**config.mk**
```make
export PLATFORM = asap7
export DESIGN_NAME = aes128_key_expand_seq_flat
export DESIGN_NICKNAME = d
export VERILOG_FILES = /design/src/rtl/aes128_key_expand_seq_if.sv /design/src/rtl/aes128_key_expand_seq.sv /design/src/flat_wrapper.sv
export SDC_FILE = /design/constraint.sdc
export NUM_CORES = 1
export LEC_CHECK = 0
export BUFFER_PORTS_ARGS = -buffer_cell BUFx2_ASAP7_75t_R
export CORE_MARGIN = 0.75
export CORE_UTILIZATION = 53
export CORNER = WC
export CTS_CLUSTER_SIZE = 8
export DETAILED_ROUTE_END_ITERATION = 6
export PLACE_DENSITY = 0.8
export SYNTH_ARGS = -nofsm -noshare
export SYNTH_HDL_FRONTEND = slang
export SYNTH_SLANG_ARGS = --single-unit
```
**constraint.sdc**
```tcl
# times in ps, capacitances in fF
create_clock -name clk -period 660 [get_ports clk]
set_input_delay 132 -clock clk [delete_from_list [all_inputs] [get_ports clk]]
set_output_delay 132 -clock clk [all_outputs]
set_load 1 [all_outputs]
```
**src/rtl/aes128_key_expand_seq_if.sv**
```systemverilog
// Handshake bundle between the key-schedule block and its round-key consumer.
// AES_KS_REVERSE_EN adds the reverse request bit sampled alongside start.
interface aes128_key_expand_seq_if;
    logic         start;
    logic [127:0] cipher_key;
`ifdef AES_KS_REVERSE_EN
    logic         reverse;
`endif
    logic         rk_valid;
    logic         rk_ready;
    logic [127:0] round_key;
    logic [3:0]   round_idx;
    logic         busy;
    logic         done;

    modport master (
        output start,
        output cipher_key,
`ifdef AES_KS_REVERSE_EN
        output reverse,
`endif
        output rk_ready,
        input  rk_valid,
        input  round_key,
        input  round_idx,
        input  busy,
        input  done
    );

    modport slave (
        input  start,
        input  cipher_key,
`ifdef AES_KS_REVERSE_EN
        input  reverse,
`endif
        input  rk_ready,
        output rk_valid,
        output round_key,
        output round_idx,
        output busy,
        output done
    );
endinterface

```
**src/rtl/aes128_key_expand_seq.sv**
```systemverilog
// AES-128 key schedule, one shared S-box, round keys 0..10 over valid/ready.
// Define AES_KS_REVERSE_EN for the 11-entry store and 10-down-to-0 replay mode.
module aes128_key_expand_seq (
    input  logic                          clk,
    input  logic                          asy_reset,
    aes128_key_expand_seq_if.slave        ks
);

    typedef enum logic [3:0] {
        S_IDLE, S_EMIT, S_SUB0, S_SUB1, S_SUB2, S_SUB3, S_MIX
`ifdef AES_KS_REVERSE_EN
        , S_FILL, S_REPLAY
`endif
    } state_t;

    // Byte i of the table lives at bit offset 8*(255-i).
    localparam logic [2047:0] SBOX_TBL = {
        128'h637c777bf26b6fc53001672bfed7ab76, 128'hca82c97dfa5947f0add4a2af9ca472c0,
        128'hb7fd9326363ff7cc34a5e5f171d83115, 128'h04c723c31896059a071280e2eb27b275,
        128'h09832c1a1b6e5aa0523bd6b329e32f84, 128'h53d100ed20fcb15b6acbbe394a4c58cf,
        128'hd0efaafb434d338545f9027f503c9fa8, 128'h51a3408f929d38f5bcb6da2110fff3d2,
        128'hcd0c13ec5f974417c4a77e3d645d1973, 128'h60814fdc222a908846eeb814de5e0bdb,
        128'he0323a0a4906245cc2d3ac629195e479, 128'he7c8376d8dd54ea96c56f4ea657aae08,
        128'hba78252e1ca6b4c6e8dd741f4bbd8b8a, 128'h703eb5664803f60e613557b986c11d9e,
        128'he1f8981169d98e949b1e87e9ce5528df, 128'h8ca1890dbfe6426841992d0fb054bb16
    };

    state_t       state_q, state_d;
    logic [127:0] key_q, key_d;
    logic [31:0]  t_q, t_d;
    logic [3:0]   idx_q, idx_d;
    logic         done_q, done_d;

    logic [31:0]  rot, tr, w0n, w1n, w2n, w3n;
    logic [127:0] mix_w;
    logic [7:0]   sb_in, sb_out, rcon;

`ifdef AES_KS_REVERSE_EN
    logic         rev_q, rev_d;
    logic [127:0] store_q [11];
    logic         st_we;
    logic [3:0]   st_addr;
    logic [127:0] st_data;
`endif

    assign rot    = {key_q[23:0], key_q[31:24]};
    assign sb_out = SBOX_TBL[{~sb_in, 3'b000} +: 8];

    always_comb begin
        case (idx_q)
            4'd0:    rcon = 8'h01;
            4'd1:    rcon = 8'h02;
            4'd2:    rcon = 8'h04;
            4'd3:    rcon = 8'h08;
            4'd4:    rcon = 8'h10;
            4'd5:    rcon = 8'h20;
            4'd6:    rcon = 8'h40;
            4'd7:    rcon = 8'h80;
            4'd8:    rcon = 8'h1b;
            4'd9:    rcon = 8'h36;
            default: rcon = 8'h00;
        endcase
    end

    assign tr    = t_q ^ {rcon, 24'h0};
    assign w0n   = key_q[127:96] ^ tr;
    assign w1n   = key_q[95:64]  ^ w0n;
    assign w2n   = key_q[63:32]  ^ w1n;
    assign w3n   = key_q[31:0]   ^ w2n;
    assign mix_w = {w0n, w1n, w2n, w3n};

    always_comb begin
        state_d = state_q;
        key_d   = key_q;
        t_d     = t_q;
        idx_d   = idx_q;
        done_d  = 1'b0;
        sb_in   = rot[31:24];
`ifdef AES_KS_REVERSE_EN
        rev_d   = rev_q;
        st_we   = 1'b0;
        st_addr = idx_q;
        st_data = ks.cipher_key;
`endif
        case (state_q)
            S_IDLE: begin
                if (ks.start) begin
                    key_d   = ks.cipher_key;
                    idx_d   = '0;
                    state_d = S_EMIT;
`ifdef AES_KS_REVERSE_EN
                    rev_d   = ks.reverse;
                    if (ks.reverse) begin
                        st_we   = 1'b1;
                        st_addr = '0;
                        state_d = S_FILL;
                    end
`endif
                end
            end
            S_EMIT: begin
                if (ks.rk_ready) begin
                    if (idx_q == 4'd10) begin
                        state_d = S_IDLE;
                        done_d  = 1'b1;
                    end else begin
                        state_d = S_SUB0;
                    end
                end
            end
`ifdef AES_KS_REVERSE_EN
            // FILL doubles as SUB0 while generating into the store.
            S_SUB0, S_FILL: begin
`else
            S_SUB0: begin
`endif
                t_d[31:24] = sb_out;
                state_d    = S_SUB1;
            end
            S_SUB1: begin
                sb_in      = rot[23:16];
                t_d[23:16] = sb_out;
                state_d    = S_SUB2;
            end
            S_SUB2: begin
                sb_in      = rot[15:8];
                t_d[15:8]  = sb_out;
                state_d    = S_SUB3;
            end
            S_SUB3: begin
                sb_in      = rot[7:0];
                t_d[7:0]   = sb_out;
                state_d    = S_MIX;
            end
            S_MIX: begin
                key_d   = mix_w;
                idx_d   = idx_q + 4'd1;
                state_d = S_EMIT;
`ifdef AES_KS_REVERSE_EN
                if (rev_q) begin
                    st_we   = 1'b1;
                    st_addr = idx_q + 4'd1;
                    st_data = mix_w;
                    state_d = (idx_q == 4'd9) ? S_REPLAY : S_FILL;
                end
`endif
            end
`ifdef AES_KS_REVERSE_EN
            S_REPLAY: begin
                if (ks.rk_ready) begin
                    if (idx_q == 4'd0) begin
                        state_d = S_IDLE;
                        done_d  = 1'b1;
                    end else begin
                        idx_d = idx_q - 4'd1;
                    end
                end
            end
`endif
            default: state_d = S_IDLE;
        endcase
    end

    always_ff @(posedge clk or negedge asy_reset) begin
        if (!asy_reset) begin
            state_q <= S_IDLE;
            key_q   <= '0;
            t_q     <= '0;
            idx_q   <= '0;
            done_q  <= 1'b0;
        end else begin
            state_q <= state_d;
            key_q   <= key_d;
            t_q     <= t_d;
            idx_q   <= idx_d;
            done_q  <= done_d;
        end
    end

`ifdef AES_KS_REVERSE_EN
    always_ff @(posedge clk or negedge asy_reset) begin
        if (!asy_reset) begin
            rev_q <= 1'b0;
            for (int unsigned i = 0; i < 11; i++) store_q[i] <= '0;
        end else begin
            rev_q <= rev_d;
            if (st_we) store_q[st_addr] <= st_data;
        end
    end

    assign ks.rk_valid  = (state_q == S_EMIT) || (state_q == S_REPLAY);
    assign ks.round_key = (state_q == S_REPLAY) ? store_q[idx_q] : key_q;
`else
    assign ks.rk_valid  = (state_q == S_EMIT);
    assign ks.round_key = key_q;
`endif
    assign ks.round_idx = idx_q;
    assign ks.busy      = (state_q != S_IDLE);
    assign ks.done      = done_q;

endmodule

```
**src/flat_wrapper.sv**
```systemverilog
// flat-port wrapper written by rule: the top's interface ports become plain ports
module aes128_key_expand_seq_flat 
  (clk, asy_reset, ks_start, ks_cipher_key, ks_rk_ready, ks_rk_valid, ks_round_key, ks_round_idx, ks_busy, ks_done);
  aes128_key_expand_seq_if ks_i ();
  input  logic clk;
  input  logic asy_reset;
  input wire logic [$bits(ks_i.start)-1:0] ks_start;
  input wire logic [$bits(ks_i.cipher_key)-1:0] ks_cipher_key;
  input wire logic [$bits(ks_i.rk_ready)-1:0] ks_rk_ready;
  output wire logic [$bits(ks_i.rk_valid)-1:0] ks_rk_valid;
  output wire logic [$bits(ks_i.round_key)-1:0] ks_round_key;
  output wire logic [$bits(ks_i.round_idx)-1:0] ks_round_idx;
  output wire logic [$bits(ks_i.busy)-1:0] ks_busy;
  output wire logic [$bits(ks_i.done)-1:0] ks_done;
  assign ks_i.start = ks_start;
  assign ks_i.cipher_key = ks_cipher_key;
  assign ks_i.rk_ready = ks_rk_ready;
  assign ks_rk_valid = ks_i.rk_valid;
  assign ks_round_key = ks_i.round_key;
  assign ks_round_idx = ks_i.round_idx;
  assign ks_busy = ks_i.busy;
  assign ks_done = ks_i.done;
  aes128_key_expand_seq u_core (.clk(clk), .asy_reset(asy_reset), .ks(ks_i));
endmodule
```
**asap7_excerpts/config.mk**
```make
# Excerpt of asap7/config.mk
# A value set with ?= is a default, which the design's own settings replace.
export DONT_USE_CELLS          = *x1p*_ASAP7* *xp*_ASAP7*
export DONT_USE_CELLS          += SDF* ICG*
export IO_PLACER_H             ?= M4
export IO_PLACER_V             ?= M5
export PLACE_DENSITY ?= 0.60
export MIN_ROUTING_LAYER       ?= M2
export MIN_CLK_ROUTING_LAYER   ?= M4
export MAX_ROUTING_LAYER       ?= M7
```
**asap7_excerpts/tech.lef**
```lef
# Excerpt of asap7/lef/asap7_tech_1x_201209.lef
LAYER M1
  TYPE ROUTING ;
  DIRECTION VERTICAL ;
  PITCH 0.036 ;
  WIDTH 0.018 ;
END M1
LAYER M2
  TYPE ROUTING ;
  DIRECTION HORIZONTAL ;
  WIDTH 0.018 ;
  PITCH 0.045 0.036 ;
END M2
LAYER M3
  TYPE ROUTING ;
  DIRECTION VERTICAL ;
  PITCH 0.036 ;
  WIDTH 0.018 ;
END M3
LAYER M4
  TYPE ROUTING ;
  DIRECTION HORIZONTAL ;
  PITCH 0.048 ;
  WIDTH 0.024 ;
END M4
LAYER M5
  TYPE ROUTING ;
  DIRECTION VERTICAL ;
  PITCH 0.048 ;
  WIDTH 0.024 ;
END M5
LAYER M6
  TYPE ROUTING ;
  DIRECTION HORIZONTAL ;
  PITCH 0.064 ;
  WIDTH 0.032 ;
END M6
LAYER M7
  TYPE ROUTING ;
  DIRECTION VERTICAL ;
  PITCH 0.064 ;
  WIDTH 0.032 ;
  TYPE ROUTING ;
  DIRECTION VERTICAL ;
END M7
# Excerpt of asap7/lef/asap7sc7p5t_28_R_1x_220121a.lef
SITE asap7sc7p5t
  CLASS CORE ;
  SIZE 0.054 BY 0.270 ;
END asap7sc7p5t
```
**asap7_excerpts/setRC.tcl**
```tcl
# Excerpt of asap7/setRC.tcl
# kohm/um and fF/um, for estimates until the routed wires are extracted.
set_layer_rc -layer M2 -resistance 4.62311E-02 -capacitance 1.84542E-01
set_layer_rc -layer M3 -resistance 3.63251E-02 -capacitance 1.53955E-01
set_layer_rc -layer M4 -resistance 2.03083E-02 -capacitance 1.89434E-01
set_layer_rc -layer M5 -resistance 1.93005E-02 -capacitance 1.71593E-01
set_layer_rc -layer M6 -resistance 1.18619E-02 -capacitance 1.76146E-01
set_layer_rc -layer M7 -resistance 1.25311E-02 -capacitance 1.47030E-01
set_wire_rc -signal -resistance 3.23151E-02 -capacitance 1.73323E-01
set_wire_rc -clock -resistance 5.13971E-02 -capacitance 1.44549E-01
```
**asap7_excerpts/cells.lib**
```liberty
/* Parts of the Liberty data used for synthesis and timing (excerpt, values as in the source).
   Cells: for some kinds of gate, the type with the most instances after synthesis of run 1. Some
   cells of the worst setup path after layout of run 1 are included. Delay tables are given for some
   arcs of that path, cut to the rows and columns near its slews and loads. Where several tables fit
   an arc's edges, the slowest sets its delay; tables that set no delay on this path are left out.
   Further tables are examples, with their first few index points only. All files have the units and
   conditions of the first. Other cells, attributes and tables are omitted. */
/* asap7/lib/NLDM/asap7sc7p5t_AO_RVT_SS_nldm_211120.lib.gz */
library (asap7sc7p5t_AO_RVT_SS_nldm_211120) {
  delay_model : table_lookup;
  capacitive_load_unit (1,ff);
  leakage_power_unit : "1pW";
  time_unit : "1ps";
  voltage_unit : "1V";
  nom_temperature : 100;
  nom_voltage : 0.63;
  operating_conditions (PVT_0P63V_100C) {
    process : 1;
    temperature : 100;
    voltage : 0.63;
  }
  lu_table_template (delay_template_7x7_x1) {
    variable_1 : input_net_transition;
    variable_2 : total_output_net_capacitance;
  }
  cell (AO21x1_ASAP7_75t_R) {
    area : 0.08748;
    leakage_power () {
      value : 1595.57;
    }
    pin (Y) {
      direction : output;
      function : "(A1 * A2) + (B)";
      timing () {
        related_pin : "B";
        timing_sense : positive_unate;
        timing_type : combinational;
        when : "(!A1 * A2)";
        cell_fall (delay_template_7x7_x1) {
          index_1 ("5, 10, 20, 40");
          index_2 ("0.72, 1.44, 2.88");
          values ( \
            "31.2939, 35.9284, 43.8623", \
            "32.5565, 37.1781, 45.1118", \
            "34.9007, 39.5338, 47.4676", \
            "39.6074, 44.2429, 52.202" \
          );
        }
      }
    }
    pin (A1) {
      direction : input;
      capacitance : 0.514506;
      rise_capacitance : 0.514506;
      fall_capacitance : 0.50706;
    }
    pin (A2) {
      direction : input;
      capacitance : 0.528252;
      rise_capacitance : 0.528014;
      fall_capacitance : 0.528252;
    }
    pin (B) {
      direction : input;
      capacitance : 0.529141;
      rise_capacitance : 0.525341;
      fall_capacitance : 0.529141;
    }
  }
}
/* asap7/lib/NLDM/asap7sc7p5t_INVBUF_RVT_SS_nldm_220122.lib.gz */
library (asap7sc7p5t_INVBUF_RVT_SS_nldm_211120) {
  lu_table_template (delay_template_7x7_x1) {
    variable_1 : input_net_transition;
    variable_2 : total_output_net_capacitance;
  }
  cell (BUFx2_ASAP7_75t_R) {
    area : 0.0729;
    leakage_power () {
      value : 1885.9;
    }
    pin (Y) {
      direction : output;
      function : "A";
    }
    pin (A) {
      direction : input;
      capacitance : 0.5065;
      rise_capacitance : 0.5065;
      fall_capacitance : 0.506375;
    }
  }
  cell (BUFx3_ASAP7_75t_R) {
    area : 0.08748;
    pin (Y) {
      direction : output;
      function : "A";
      timing () {
        related_pin : "A";
        timing_sense : positive_unate;
        timing_type : combinational;
        cell_fall (delay_template_7x7_x1) {
          index_1 ("10, 20, 40, 80");
          index_2 ("1.44, 2.88, 5.76, 11.52");
          values ( \
            "26.432, 29.8185, 35.4588, 45.4512", \
            "30.0864, 33.4763, 39.1304, 49.1311", \
            "37.0392, 40.4033, 46.0787, 56.0753", \
            "47.6339, 51.3206, 57.2445, 67.4644" \
          );
        }
      }
    }
    pin (A) {
      direction : input;
      capacitance : 0.587707;
      rise_capacitance : 0.587656;
      fall_capacitance : 0.587707;
    }
  }
  cell (INVx1_ASAP7_75t_R) {
    area : 0.04374;
    leakage_power () {
      value : 707.158;
    }
    pin (Y) {
      direction : output;
      function : "!A";
    }
    pin (A) {
      direction : input;
      capacitance : 0.578766;
      rise_capacitance : 0.578766;
      fall_capacitance : 0.578112;
    }
  }
}
/* asap7/lib/NLDM/asap7sc7p5t_OA_RVT_SS_nldm_211120.lib.gz */
library (asap7sc7p5t_OA_RVT_SS_nldm_211120) {
  lu_table_template (delay_template_7x7_x1) {
    variable_1 : input_net_transition;
    variable_2 : total_output_net_capacitance;
  }
  cell (OA22x2_ASAP7_75t_R) {
    area : 0.1458;
    pin (Y) {
      direction : output;
      function : "(A1 * B1) + (A1 * B2) + (A2 * B1) + (A2 * B2)";
      timing () {
        related_pin : "B2";
        timing_sense : positive_unate;
        timing_type : combinational;
        when : "(A1 * !A2 * !B1)";
        cell_fall (delay_template_7x7_x1) {
          index_1 ("20, 40, 80");
          index_2 ("2.88, 5.76");
          values ( \
            "49.3645, 58.4495", \
            "55.7934, 64.8847", \
            "67.2732, 76.4221" \
          );
        }
      }
    }
    pin (A1) {
      direction : input;
      capacitance : 0.505509;
      rise_capacitance : 0.501384;
      fall_capacitance : 0.505509;
    }
    pin (A2) {
      direction : input;
      capacitance : 0.543659;
      rise_capacitance : 0.543593;
      fall_capacitance : 0.543659;
    }
    pin (B1) {
      direction : input;
      capacitance : 0.46075;
      rise_capacitance : 0.46075;
      fall_capacitance : 0.460359;
    }
    pin (B2) {
      direction : input;
      capacitance : 0.51334;
      rise_capacitance : 0.51334;
      fall_capacitance : 0.508141;
    }
  }
}
/* asap7/lib/NLDM/asap7sc7p5t_SEQ_RVT_SS_nldm_220123.lib */
library (asap7sc7p5t_SEQ_RVT_SS_nldm_220123) {
  lu_table_template (delay_template_7x7) {
    variable_1 : input_net_transition;
    variable_2 : total_output_net_capacitance;
  }
  power_lut_template (passive_power_template_7x1) {
    variable_1 : input_transition_time;
  }
  cell (DFFASRHQNx1_ASAP7_75t_R) {
    area : 0.37908;
    leakage_power () {
      value : 4004.39;
    }
    pin (QN) {
      direction : output;
      function : "IQN";
      timing () {
        related_pin : "CLK";
        timing_sense : non_unate;
        timing_type : rising_edge;
        cell_fall (delay_template_7x7) {
          index_1 ("20, 40");
          index_2 ("0.72, 1.44, 2.88, 5.76");
          values ( \
            "85.879, 95.2297, 109.433, 129.978", \
            "92.7843, 102.134, 116.347, 136.878" \
          );
        }
      }
    }
    pin (CLK) {
      direction : input;
      capacitance : 0.433982;
      rise_capacitance : 0.433982;
      fall_capacitance : 0.433396;
      internal_power () {
        when : "(!D * !RESETN * !SETN * !QN)";
        rise_power (passive_power_template_7x1) {
          index_1 ("5, 10, 20");
          values ( \
            "0.212268, 0.210696, 0.208206" \
          );
        }
      }
    }
    pin (D) {
      direction : input;
      capacitance : 0.527811;
      rise_capacitance : 0.527811;
      fall_capacitance : 0.521693;
    }
    pin (RESETN) {
      direction : input;
      capacitance : 0.704025;
      rise_capacitance : 0.704025;
      fall_capacitance : 0.701066;
    }
    pin (SETN) {
      direction : input;
      capacitance : 1.02641;
      rise_capacitance : 1.02641;
      fall_capacitance : 1.0259;
    }
    ff (IQN,IQNN) {
      clear : "!SETN";
      clocked_on : "CLK";
      next_state : "!D";
      preset : "!RESETN";
    }
  }
}
/* asap7/lib/NLDM/asap7sc7p5t_SIMPLE_RVT_SS_nldm_211120.lib.gz */
library (asap7sc7p5t_SIMPLE_RVT_SS_nldm_211120) {
  lu_table_template (delay_template_7x7_x1) {
    variable_1 : input_net_transition;
    variable_2 : total_output_net_capacitance;
  }
  cell (AND2x4_ASAP7_75t_R) {
    area : 0.1458;
    pin (Y) {
      direction : output;
      function : "(A * B)";
      timing () {
        related_pin : "A";
        timing_sense : positive_unate;
        timing_type : combinational;
        cell_fall (delay_template_7x7_x1) {
          index_1 ("20, 40, 80");
          index_2 ("2.88, 5.76, 11.52");
          values ( \
            "33.8165, 38.4801, 46.4199", \
            "41.166, 45.7894, 53.7064", \
            "52.9337, 57.8123, 65.9665" \
          );
        }
      }
    }
    pin (A) {
      direction : input;
      capacitance : 0.952813;
      rise_capacitance : 0.952813;
      fall_capacitance : 0.933266;
    }
    pin (B) {
      direction : input;
      capacitance : 0.914873;
      rise_capacitance : 0.914334;
      fall_capacitance : 0.914873;
    }
  }
}
```
======== Use of the excerpt's cells after synthesis of run 1 ========
instances and area
  cell              number  area of all instances (um^2)
  AO21x1            208     18.196
  INVx1             194     8.486
  DFFASRHQNx1       168     63.685
  BUFx2             148     10.789
  BUFx3             15      1.312
  OA22x2            4       0.583
  AND2x4            1       0.146
  other types (36)  889     102.687
  all cells         1,627   205.884

======== Worst setup path after layout of run 1, arc by arc ========
Loads are pin plus wire capacitance. Wire resistance can move a delay away from a plain table lookup.
start of the path
  path type ............................... register to register
  clock arrival at the launching flip-flop .. 128.3 ps
arc by arc
  cell         pins     edges       input wire delay (ps)  input slew (ps)  load capacitance (fF)  cell delay (ps)  output arrival (ps)
  DFFASRHQNx1  CLK->QN  rise->fall  0.0                    24.8             2.03                   102.7            231.0
  BUFx6f       A->Y     fall->fall  0.1                    52.0             7.37                   43.2             274.4
  AND2x4       A->Y     fall->fall  1.0                    22.0             0.66                   31.0             306.3
  AO21x1       B->Y     fall->fall  0.1                    10.6             2.35                   42.1             348.5
  OA22x2       B2->Y    fall->fall  0.5                    32.5             3.18                   54.1             403.1
  BUFx6f       A->Y     fall->fall  0.5                    28.0             4.11                   32.8             436.4
  BUFx3        A->Y     fall->fall  0.1                    15.0             1.92                   29.3             465.8
  AO21x2       A1->Y    fall->fall  0.2                    14.2             5.16                   51.1             517.1
  BUFx3        A->Y     fall->fall  1.2                    38.1             7.33                   47.5             565.8
  BUFx3        A->Y     fall->fall  1.1                    33.7             3.48                   39.3             606.2
  AO221x1      A2->Y    fall->fall  0.4                    19.8             0.59                   47.0             653.7
  AND3x1       B->Y     fall->fall  0.0                    18.2             0.55                   25.0             678.8
  AO221x1      A1->Y    fall->fall  0.0                    10.8             0.80                   45.8             724.6
  OA22x2       A1->Y    fall->fall  0.1                    20.2             7.14                   57.9             782.6
  AOI21x1      A1->Y    fall->rise  4.0                    52.0             0.81                   23.7             810.3
end of the path
  arrival ................................. 810.4 ps
  data required time ...................... 752.8 ps
  slack ................................... -57.5 ps

==> impl_metrics.py, run 1 <==
metrics = {
    "outcome": {
        "outcome": "finished with violations",
        "violations": "setup timing",
    },
    "yosys": {
        "yosysMostFrequentCell": "AO21x1",
        "synthArstFlopShare_pct": 100.0,
        "yosysTopAreaCell": "DFFASRHQNx1",
        "syn_inst": 1627,
        "synth_common_cells": "AO21x1, INVx1, DFFASRHQNx1, BUFx2, XNOR2x2",
        "synth_area_leaders": "DFFASRHQNx1, XNOR2x2, AO21x1",
        "syn_avg_cell_area_sq_um": 0.1265,
        "ys_seq_area_share_pct": 30.93,
        "ys_ff_latch": 168,
        "synth_top_area_share_pct": 30.93,
        "synth_cell_types": 43,
        "synth_warnings": 1,
        "synth_area_sq_um": 205.9,
        "synth_ff_type": "DFFASRHQNx1",
    },
    "drt": {
        "first_pass_iters": 5,
        "avgRoutedWirePerCell_microns": 2.851,
        "m2Wirelength_microns": 1761,
        "drt_iter0_markers": 882,
        "drc": 0,
        "route.vias.total": 19980,
        "routed_via_density": 8.486,
        "ant_nets": 0,
        "wl_m4_microns": 1245,
        "routed_wl_microns": 6712,
        "wl_m3_microns": 3240,
    },
    "worst_setup_path": {
        "reg2regPathDepth": 14,
        "reg2reg_slack_ps": -58,
        "required_ps": 753,
        "cp-end-kind": "register",
        "crit_arrival_ps": 810,
        "path_max_fanout": 7,
        "worst-setup-path-type": "reg2reg",
        "start_kind": "register",
    },
    "cts": {
        "cts.path.max_buffers": 2,
        "cts.clk_slew.worst_paths_ps": 25,
        "clock-sinks": 168,
        "cts_buffers": 17,
        "htreeDepth": 4,
        "clkLatencyLatePin_ps": 130,
        "cts_root_buf": "BUFx4",
        "cts_tree": "done",
    },
    "timing": {
        "rsz0062_at_grt": "yes",
        "post-route-min-period_ps": 717.5,
        "fin_hold_ws_ps": 25.06,
        "fmax_mhz": 1394,
        "fin_skew_ps": 10.16,
        "slew_viol_final": 0,
        "worst_slack_ps": -57.54,
        "worst_pin_slew_ps": 235.9,
        "fin_crit_sh_pct": 108.7,
        "hold_viol_final": 0,
        "slew_headroom_pct": 26.28,
        "setup_viol": 32,
    },
    "placement": {
        "port_buffers": 266,
        "gp_congestion": 0.7056,
        "place_area_sq_um": 245.8,
        "dp_hpwl_microns": 5065,
    },
    "cells_and_area": {
        "syn_to_final_growth_pct": 23.72,
        "drive_gt1_share_pct": 47.38,
        "fin_area_sq_um": 254.7,
        "antenna_cells": 0,
        "nets": 2329,
        "fill_cells": 1890,
    },
    "min_path": {
        "hold_class": "in2async",
    },
    "floorplan": {
        "die_w_microns": 21.21,
        "die_h_microns": 21.21,
        "initial_utilization_pct": 53.88,
        "pin_count": 267,
        "rows": 72,
        "die-area_sq_um": 449.8,
        "core_area_sq_um": 382.1,
    },
    "global_route": {
        "grt_max_degree": 82,
        "grt_overflow": 0,
        "grt_use_total_pct": 17.35,
        "grt_pass1_vias": 17780,
        "grt_pass1_wl_microns": 9800,
    },
    "job": {
        "drv_cap": 0,
    },
}
[flip-flops by register name, indices dropped and copies added, names as in the netlist]
name                 count
u_core.t_q              32
u_core.state_q           3
u_core.ks.round_idx      4
u_core.ks.round_key    128
u_core.ks.done           1
[area by class of cell]
class                           count  area, sq um  share of cell area (%)
Inverter                          195        8.588                   3.371
Clock buffer                       24        4.243                   1.666
Tap cell                          144        4.199                   1.649
Sequential cell                   168        63.69                   25.00
Timing Repair Buffer              550        44.29                   17.39
Multi-Input combinational cell   1097        121.6                   47.74
Clock inverter                      8       0.7582                  0.2977
Tie cell                          168        7.348                   2.885
[per-layer routing]
layer  global-route usage, %  share of wire (%)
M2                     35.18                 26
M3                     35.33                 48
M4                     7.591                 19
M5                     7.026                6.8
M6                   0.01393               0.13
M7                   0.04983                  0
[through the flow]
step,setup TNS (ps),setup slack [ps],cells,util (%)
final,-1649,-57.54,2354,66.66
after global routing,-1790,-64.15,2354,66.66
after CTS,-1227,-49.71,2349,66.48
after detailed placement,-1927,-83.80,2289,64.33
after global placement,-1706,-79.79,2289,64.33
after floorplan,-3.084,-1.267,1794,-
[final timing paths]
path / startpoint / to
max in group asynchronous: asy_reset / u_core.ks.round_key[106]
max reg2reg: u_core.state_q[0] / u_core.t_q[17]
max: u_core.state_q[0] / u_core.t_q[17]
min: asy_reset / u_core.ks.round_key[124]
min in group clk: ks_cipher_key[56] / u_core.ks.round_key[56]
min reg2reg: u_core.t_q[24] / u_core.t_q[24]
[placed cells by master (no fill, tap or decap), types with 6 or more instances in the layout]
master	instances
OAI22x1	10
AO21x2	9
INVx1	192
BUFx10	18
AOI211x1	6
NOR2x1	32
OR2x2	30
OAI21x1	25
XNOR2x2	125
AND2x2	63
OR3x1	69
AO21x1	201
AOI22x1	7
TIEHIx1	168
OA21x2	104
DFFASRHQNx1	168
AOI21x1	11
BUFx3	52
BUFx6f	41
AO32x1	77
OA211x2	90
OR4x1	11
AND3x1	38
BUFx2	452
NAND2x1	54
AO221x1	59
AND4x1	21
[timing repair]
item                                    in CTS  in global routing
hold buffers                                 0                  0
pin swaps                                   12                  6
cloned                                       6                  1
resized for setup                           28                  7
endpoints found under the setup margin      32                 32
setup buffers                               22                  4
[worst max-delay path, stage by stage, from the launching register on]
cell and delay (ps):
DFFASRHQNx1 103, BUFx6f 43, AND2x4 31, AO21x1 42
OA22x2 54, BUFx6f 33, BUFx3 29, AO21x2 51
BUFx3 48, BUFx3 39, AO221x1 47, AND3x1 25
AO221x1 46, OA22x2 58, AOI21x1 24
[logic make-up (layout without fill, tap and decap cells)]
logic type / Yosys count / count (layout) / synth area share (%)
compound gates: 623 / 627 / 33.60
buf+inv: 366 / 777 / 10.56
simple gates: 341 / 342 / 14.91
flops: 168 / 168 / 30.93
xor+xnor: 128 / 128 / 9.971
other cells: 1 / 168 / 0.02124
Power of run 1 is not shown: default switching activity piles up to over one toggle a cycle in this logic, so the estimate is an artifact.
==> inputs of run 2 (changes only) <==
--- a/config.mk
+++ b/config.mk
@@ -7,11 +7,11 @@
 export LEC_CHECK = 0
 export BUFFER_PORTS_ARGS = -buffer_cell BUFx2_ASAP7_75t_R
 export CORE_MARGIN = 0.75
-export CORE_UTILIZATION = 53
+export CORE_UTILIZATION = 58
 export CORNER = WC
 export CTS_CLUSTER_SIZE = 8
 export DETAILED_ROUTE_END_ITERATION = 6
-export PLACE_DENSITY = 0.8
+export PLACE_DENSITY = 0.83
 export SYNTH_ARGS = -nofsm -noshare
 export SYNTH_HDL_FRONTEND = slang
 export SYNTH_SLANG_ARGS = --single-unit
==> constraint.sdc (replaced) <==
# times in ps, capacitances in fF
create_clock -name clk -period 820 [get_ports clk]
set_input_delay 164 -clock clk [delete_from_list [all_inputs] [get_ports clk]]
set_output_delay 164 -clock clk [all_outputs]
set_load 1 [all_outputs]
==> impl_metrics.py, run 2 (same netlist as run 1, synthesis figures left out) <==
metrics = {
    "outcome": {
        "outcome": "finished, final reports clean",
    },
    "timing": {
        "setup_tns_ps": 0,
        "post-route-min-period_ps": 797.9,
        "slew_headroom_pct": 28.15,
        "worst_pin_slew_ps": 229.9,
        "fmax_mhz": 1253,
        "fin_crit_sh_pct": 97.31,
        "hold_viol_final": 0,
        "rsz0062_at_grt": "no",
        "fin_skew_ps": 11.13,
        "slew_viol_final": 0,
        "setup_viol": 0,
    },
    "global_route": {
        "grt_max_degree": 81,
        "grt_pass1_wl_microns": 9024,
        "grt_overflow": 0,
        "grt_pass1_vias": 16650,
        "grt_use_total_pct": 17.43,
    },
    "cells_and_area": {
        "drive_gt1_share_pct": 40.24,
        "final_common_cell": "BUFx2",
        "fill_cells": 1832,
        "layout_common_cells": "BUFx2, AO21x1, INVx1, DFFASRHQNx1, TIEHIx1",
        "syn_to_final_growth_pct": 14.41,
        "largest_reg_flops": 128,
        "nets": 2102,
        "multi_input_area_sq_um": 120.5,
        "antenna_cells": 0,
        "final-seq-area_sq_um": 63.69,
        "fin_area_sq_um": 235.6,
    },
    "floorplan": {
        "core_area_sq_um": 350.1,
        "pin_count": 267,
        "initial_utilization_pct": 58.81,
        "die_h_microns": 20.34,
        "die_w_microns": 20.34,
        "rows": 69,
        "die-area_sq_um": 413.7,
    },
    "cts": {
        "cts.path.max_buffers": 2,
        "post_cts_resized": 0,
        "post-cts-setup-buffers": 0,
        "holdBufCountCts": 0,
        "cts_buffers": 17,
        "htreeDepth": 4,
        "cts_root_buf": "BUFx4",
        "clkLatencyLatePin_ps": 133,
        "clock-sinks": 168,
        "cts_tree": "done",
        "cts.clk_slew.worst_paths_ps": 28,
    },
    "drt": {
        "ant_nets": 0,
        "wl_m4_microns": 1274,
        "wl_m3_microns": 2869,
        "drt_iter0_markers": 765,
        "avgRoutedWirePerCell_microns": 2.887,
        "route.vias.total": 18710,
        "m2Wirelength_microns": 1629,
        "routed_via_density": 8.823,
        "drc": 0,
        "routed_wl_microns": 6124,
        "first_pass_iters": 5,
    },
    "worst_setup_path": {
        "path_max_fanout": 19,
        "crit_chain": "BUFx3, NOR2x2, NAND2x2, OA22x2, NAND2x1, AO33x2, OA21x2, AOI221x1, AO221x1, AOI21x1, AO21x1",
        "worst_path_dominant_cell_family": "compound AO/OA/AOI/OAI gates",
        "start_kind": "register",
        "critPathMaxStageDelay_ps": 122,
        "path_depth": 11,
        "crit_arrival_ps": 897,
        "crit_buf_inv": 1,
        "required_ps": 919,
        "reg2regPathDepth": 11,
        "worst-setup-path-type": "reg2reg",
        "cp-end-kind": "register",
        "cp_slowest_cell": "NAND2x1",
    },
    "placement": {
        "gp_congestion": 0.7249,
        "port_buffers": 266,
        "place_area_sq_um": 229.3,
        "dp_hpwl_microns": 4419,
    },
    "min_path": {
        "hold_class": "in2async",
    },
    "job": {
        "drv_cap": 0,
    },
}
-- run 2: cell count changes in the layout (fill, tap and decap cells not counted), sizes merged --
cell / previous run / this run
OA211: 90 / 89
BUF: 574 / 349
OA22: 5 / 4
INV: 203 / 201
NAND2: 59 / 58
CKINVDC: 0 / 5
AO21: 210 / 208
-- run 2: final timing paths --
kind	from	endpoint	slack, ps
min in group clk	ks_cipher_key[62]	u_core.ks.round_key[62]	63
setup / recovery	u_core.state_q[0]	u_core.t_q[22]	22
hold reg to reg	u_core.t_q[24]	u_core.t_q[24]	113
hold / removal	asy_reset	u_core.ks.round_key[37]	40
max in group asynchronous	asy_reset	u_core.ks.round_key[105]	548
setup reg to reg	u_core.state_q[0]	u_core.t_q[22]	22
-- run 2: area by class of cell --
class                   instances  share of cell area, %
repair buffers                328                  10.70
flip-flops and latches        168                  27.04
clock buffers                  21                  1.708
multi-input cells            1092                  51.14
well taps                     138                  1.708
inverters                     195                  3.633
tie cells                     168                  3.120
clock inverters                11                 0.9532
-- run 2: metrics by stage --
step | utilization, % | setup slack, ps | instances | hold slack [ps]
after floorplan | - | 144.6 | 1794 | 103.5
after global routing | 67.28 | 7.694 | 2121 | 35.08
after CTS | 67.28 | 42.97 | 2121 | 52.89
after global placement | 65.49 | 58.91 | 2089 | 111.4
after detailed placement | 65.49 | 47.78 | 2089 | 110.0
final | 67.28 | 22.08 | 2121 | 40.02
-- run 2: worst reg2reg max path: cells and delay by family, from the launching register on --
family	cells	stage delay (ps)
simple gates	3	214
flops	1	102
buf+inv	1	52
compound gates	7	398
-- run 2: routing by layer --
layer	track usage, %	vias to the layer above	part of all wire, %
M7	0.1368	-	0.082
M6	0	2	0.31
M5	5.753	28	5.3
M4	8.330	420	21
M3	34.18	2460	47
M2	37.60	9513	27
M1	-	6291	-
Power of run 2 is left out for the same reason.
==> inputs of run 3 (changes only) <==
--- a/config.mk
+++ b/config.mk
@@ -6,6 +6,8 @@
 export NUM_CORES = 1
 export LEC_CHECK = 0
 export BUFFER_PORTS_ARGS = -buffer_cell BUFx2_ASAP7_75t_R
+export CAP_MARGIN = 30
+export CORE_ASPECT_RATIO = 1.25
 export CORE_MARGIN = 0.75
 export CORE_UTILIZATION = 58
 export CORNER = WC
==> impl_metrics.py, run 3 (same netlist as run 1, synthesis figures left out) <==
metrics = {
    "cts": {
        "holdBufCountCts": 0,
        "cts.clk_slew.worst_paths_ps": 26,
        "clock-sinks": 168,
        "cts_root_buf": "BUFx4",
        "post-cts-setup-buffers": 0,
        "cts_buffers": 17,
        "htreeDepth": 4,
        "clkLatencyLatePin_ps": 133,
        "post_cts_resized": 0,
        "cts.path.max_buffers": 2,
        "cts_tree": "done",
    },
    "timing": {
        "post-route-min-period_ps": 823.4,
        "slew_headroom_pct": -6.507,
        "fmax_mhz": 1214,
        "slew_viol_final": 38,
        "rsz0062_at_grt": "yes",
        "fin_crit_sh_pct": 100.4,
        "setup_viol": 2,
        "hold_viol_final": 0,
        "worst_pin_slew_ps": 340.8,
        "fin_skew_ps": 11.16,
        "worst_slack_ps": -3.450,
    },
    "drt": {
        "first_pass_iters": 6,
        "route.vias.total": 18600,
        "m2Wirelength_microns": 1621,
        "drt_iter0_markers": 891,
        "topRoutingLayerUsed": "M7",
        "wl_m3_microns": 3031,
        "wl_m4_microns": 1028,
        "drc": 0,
        "ant_nets": 0,
        "routed_wl_microns": 6151,
        "routed_via_density": 8.693,
        "avgRoutedWirePerCell_microns": 2.876,
    },
    "cells_and_area": {
        "final_common_cell": "BUFx2",
        "nets": 2104,
        "multi_input_area_sq_um": 120.5,
        "fill_cells": 1851,
        "fin_cells": 2139,
        "fin_area_sq_um": 235.2,
        "drive_gt1_share_pct": 40.35,
        "layout_common_cells": "BUFx2, AO21x1, INVx1, DFFASRHQNx1, TIEHIx1",
        "syn_to_final_growth_pct": 14.24,
        "antenna_cells": 0,
        "largest_reg_flops": 128,
        "final-seq-area_sq_um": 63.69,
    },
    "placement": {
        "gp_congestion": 0.7166,
        "dp_hpwl_microns": 4537,
        "port_buffers": 266,
        "place_ws_ps": 25.24,
        "place_area_sq_um": 229.6,
        "dp_cells": 2107,
    },
    "worst_setup_path": {
        "path_max_fanout": 22,
        "worst-setup-path-type": "reg2reg",
        "start_kind": "register",
        "cp-end-kind": "register",
        "required_ps": 917,
        "crit_arrival_ps": 921,
    },
    "floorplan": {
        "rows": 77,
        "initial_utilization_pct": 58.97,
        "die_h_microns": 22.56,
        "core_area_sq_um": 349.1,
        "pin_count": 267,
        "die-area_sq_um": 414.1,
        "die_w_microns": 18.35,
    },
    "min_path": {
        "hold_class": "in2async",
    },
    "outcome": {
        "outcome": "finished with violations",
        "violations": "slew limit, setup timing",
    },
    "job": {
        "drv_cap": 0,
    },
    "global_route": {
        "grt_overflow": 0,
        "grt_pass1_wl_microns": 9049,
        "grt_pass1_vias": 16710,
        "grt_use_total_pct": 17.38,
        "grt_max_degree": 94,
    },
}
==> run 3: path summary, 6_finish.rpt <==
kind / depth (start not counted) / to / start / slack, ps
max: 12 / u_core.t_q[21] / u_core.state_q[0] / -3
min: 1 / u_core.ks.round_key[92] / asy_reset / 49
max reg2reg: 12 / u_core.t_q[21] / u_core.state_q[0] / -3
min reg2reg: 2 / u_core.t_q[24] / u_core.t_q[24] / 116
max in group asynchronous: 2 / u_core.ks.round_key[22] / asy_reset / 547
min in group clk: 2 / u_core.ks.round_key[56] / ks_cipher_key[56] / 64
==> run 3: metrics by stage <==
step	setup TNS [ps]	hold slack, ps	utilization [%]
floorplan	0	103.5	-
global placement	0	115.7	65.77
detailed placement	0	114.7	65.77
CTS	0	57.78	67.34
global route	-2.840	47.64	67.37
finish	-6.593	49.43	67.37
==> run 3: worst max-delay path, cell delays in order (launching register included) <==
cell	delay, ps
DFFASRHQNx1	117
BUFx2	61
OR3x1	46
OA211x2	58
AOI21x1	39
BUFx6f	52
OR3x1	92
AOI221x1	56
OR5x1	74
AO32x1	53
OAI21x1	22
AO21x1	58
OA21x2	50
==> run 3: final cells by class <==
cell class	instances	area share [%]
sequential	168	27.08
tap	154	1.909
clock inverter	11	0.6199
timing repair buffer	330	10.68
inverter	195	3.639
clock buffer	21	1.711
multi-input combinational	1092	51.24
tie	168	3.124
==> run 3: metal layers <==
layer	vias to the layer above	track usage, %
M5	20	7.436
M7	-	0.1492
M1	6295	-
M3	2296	36.52
M6	6	0
M2	9493	34.92
M4	485	6.258
Power of run 3 is left out for the same reason.
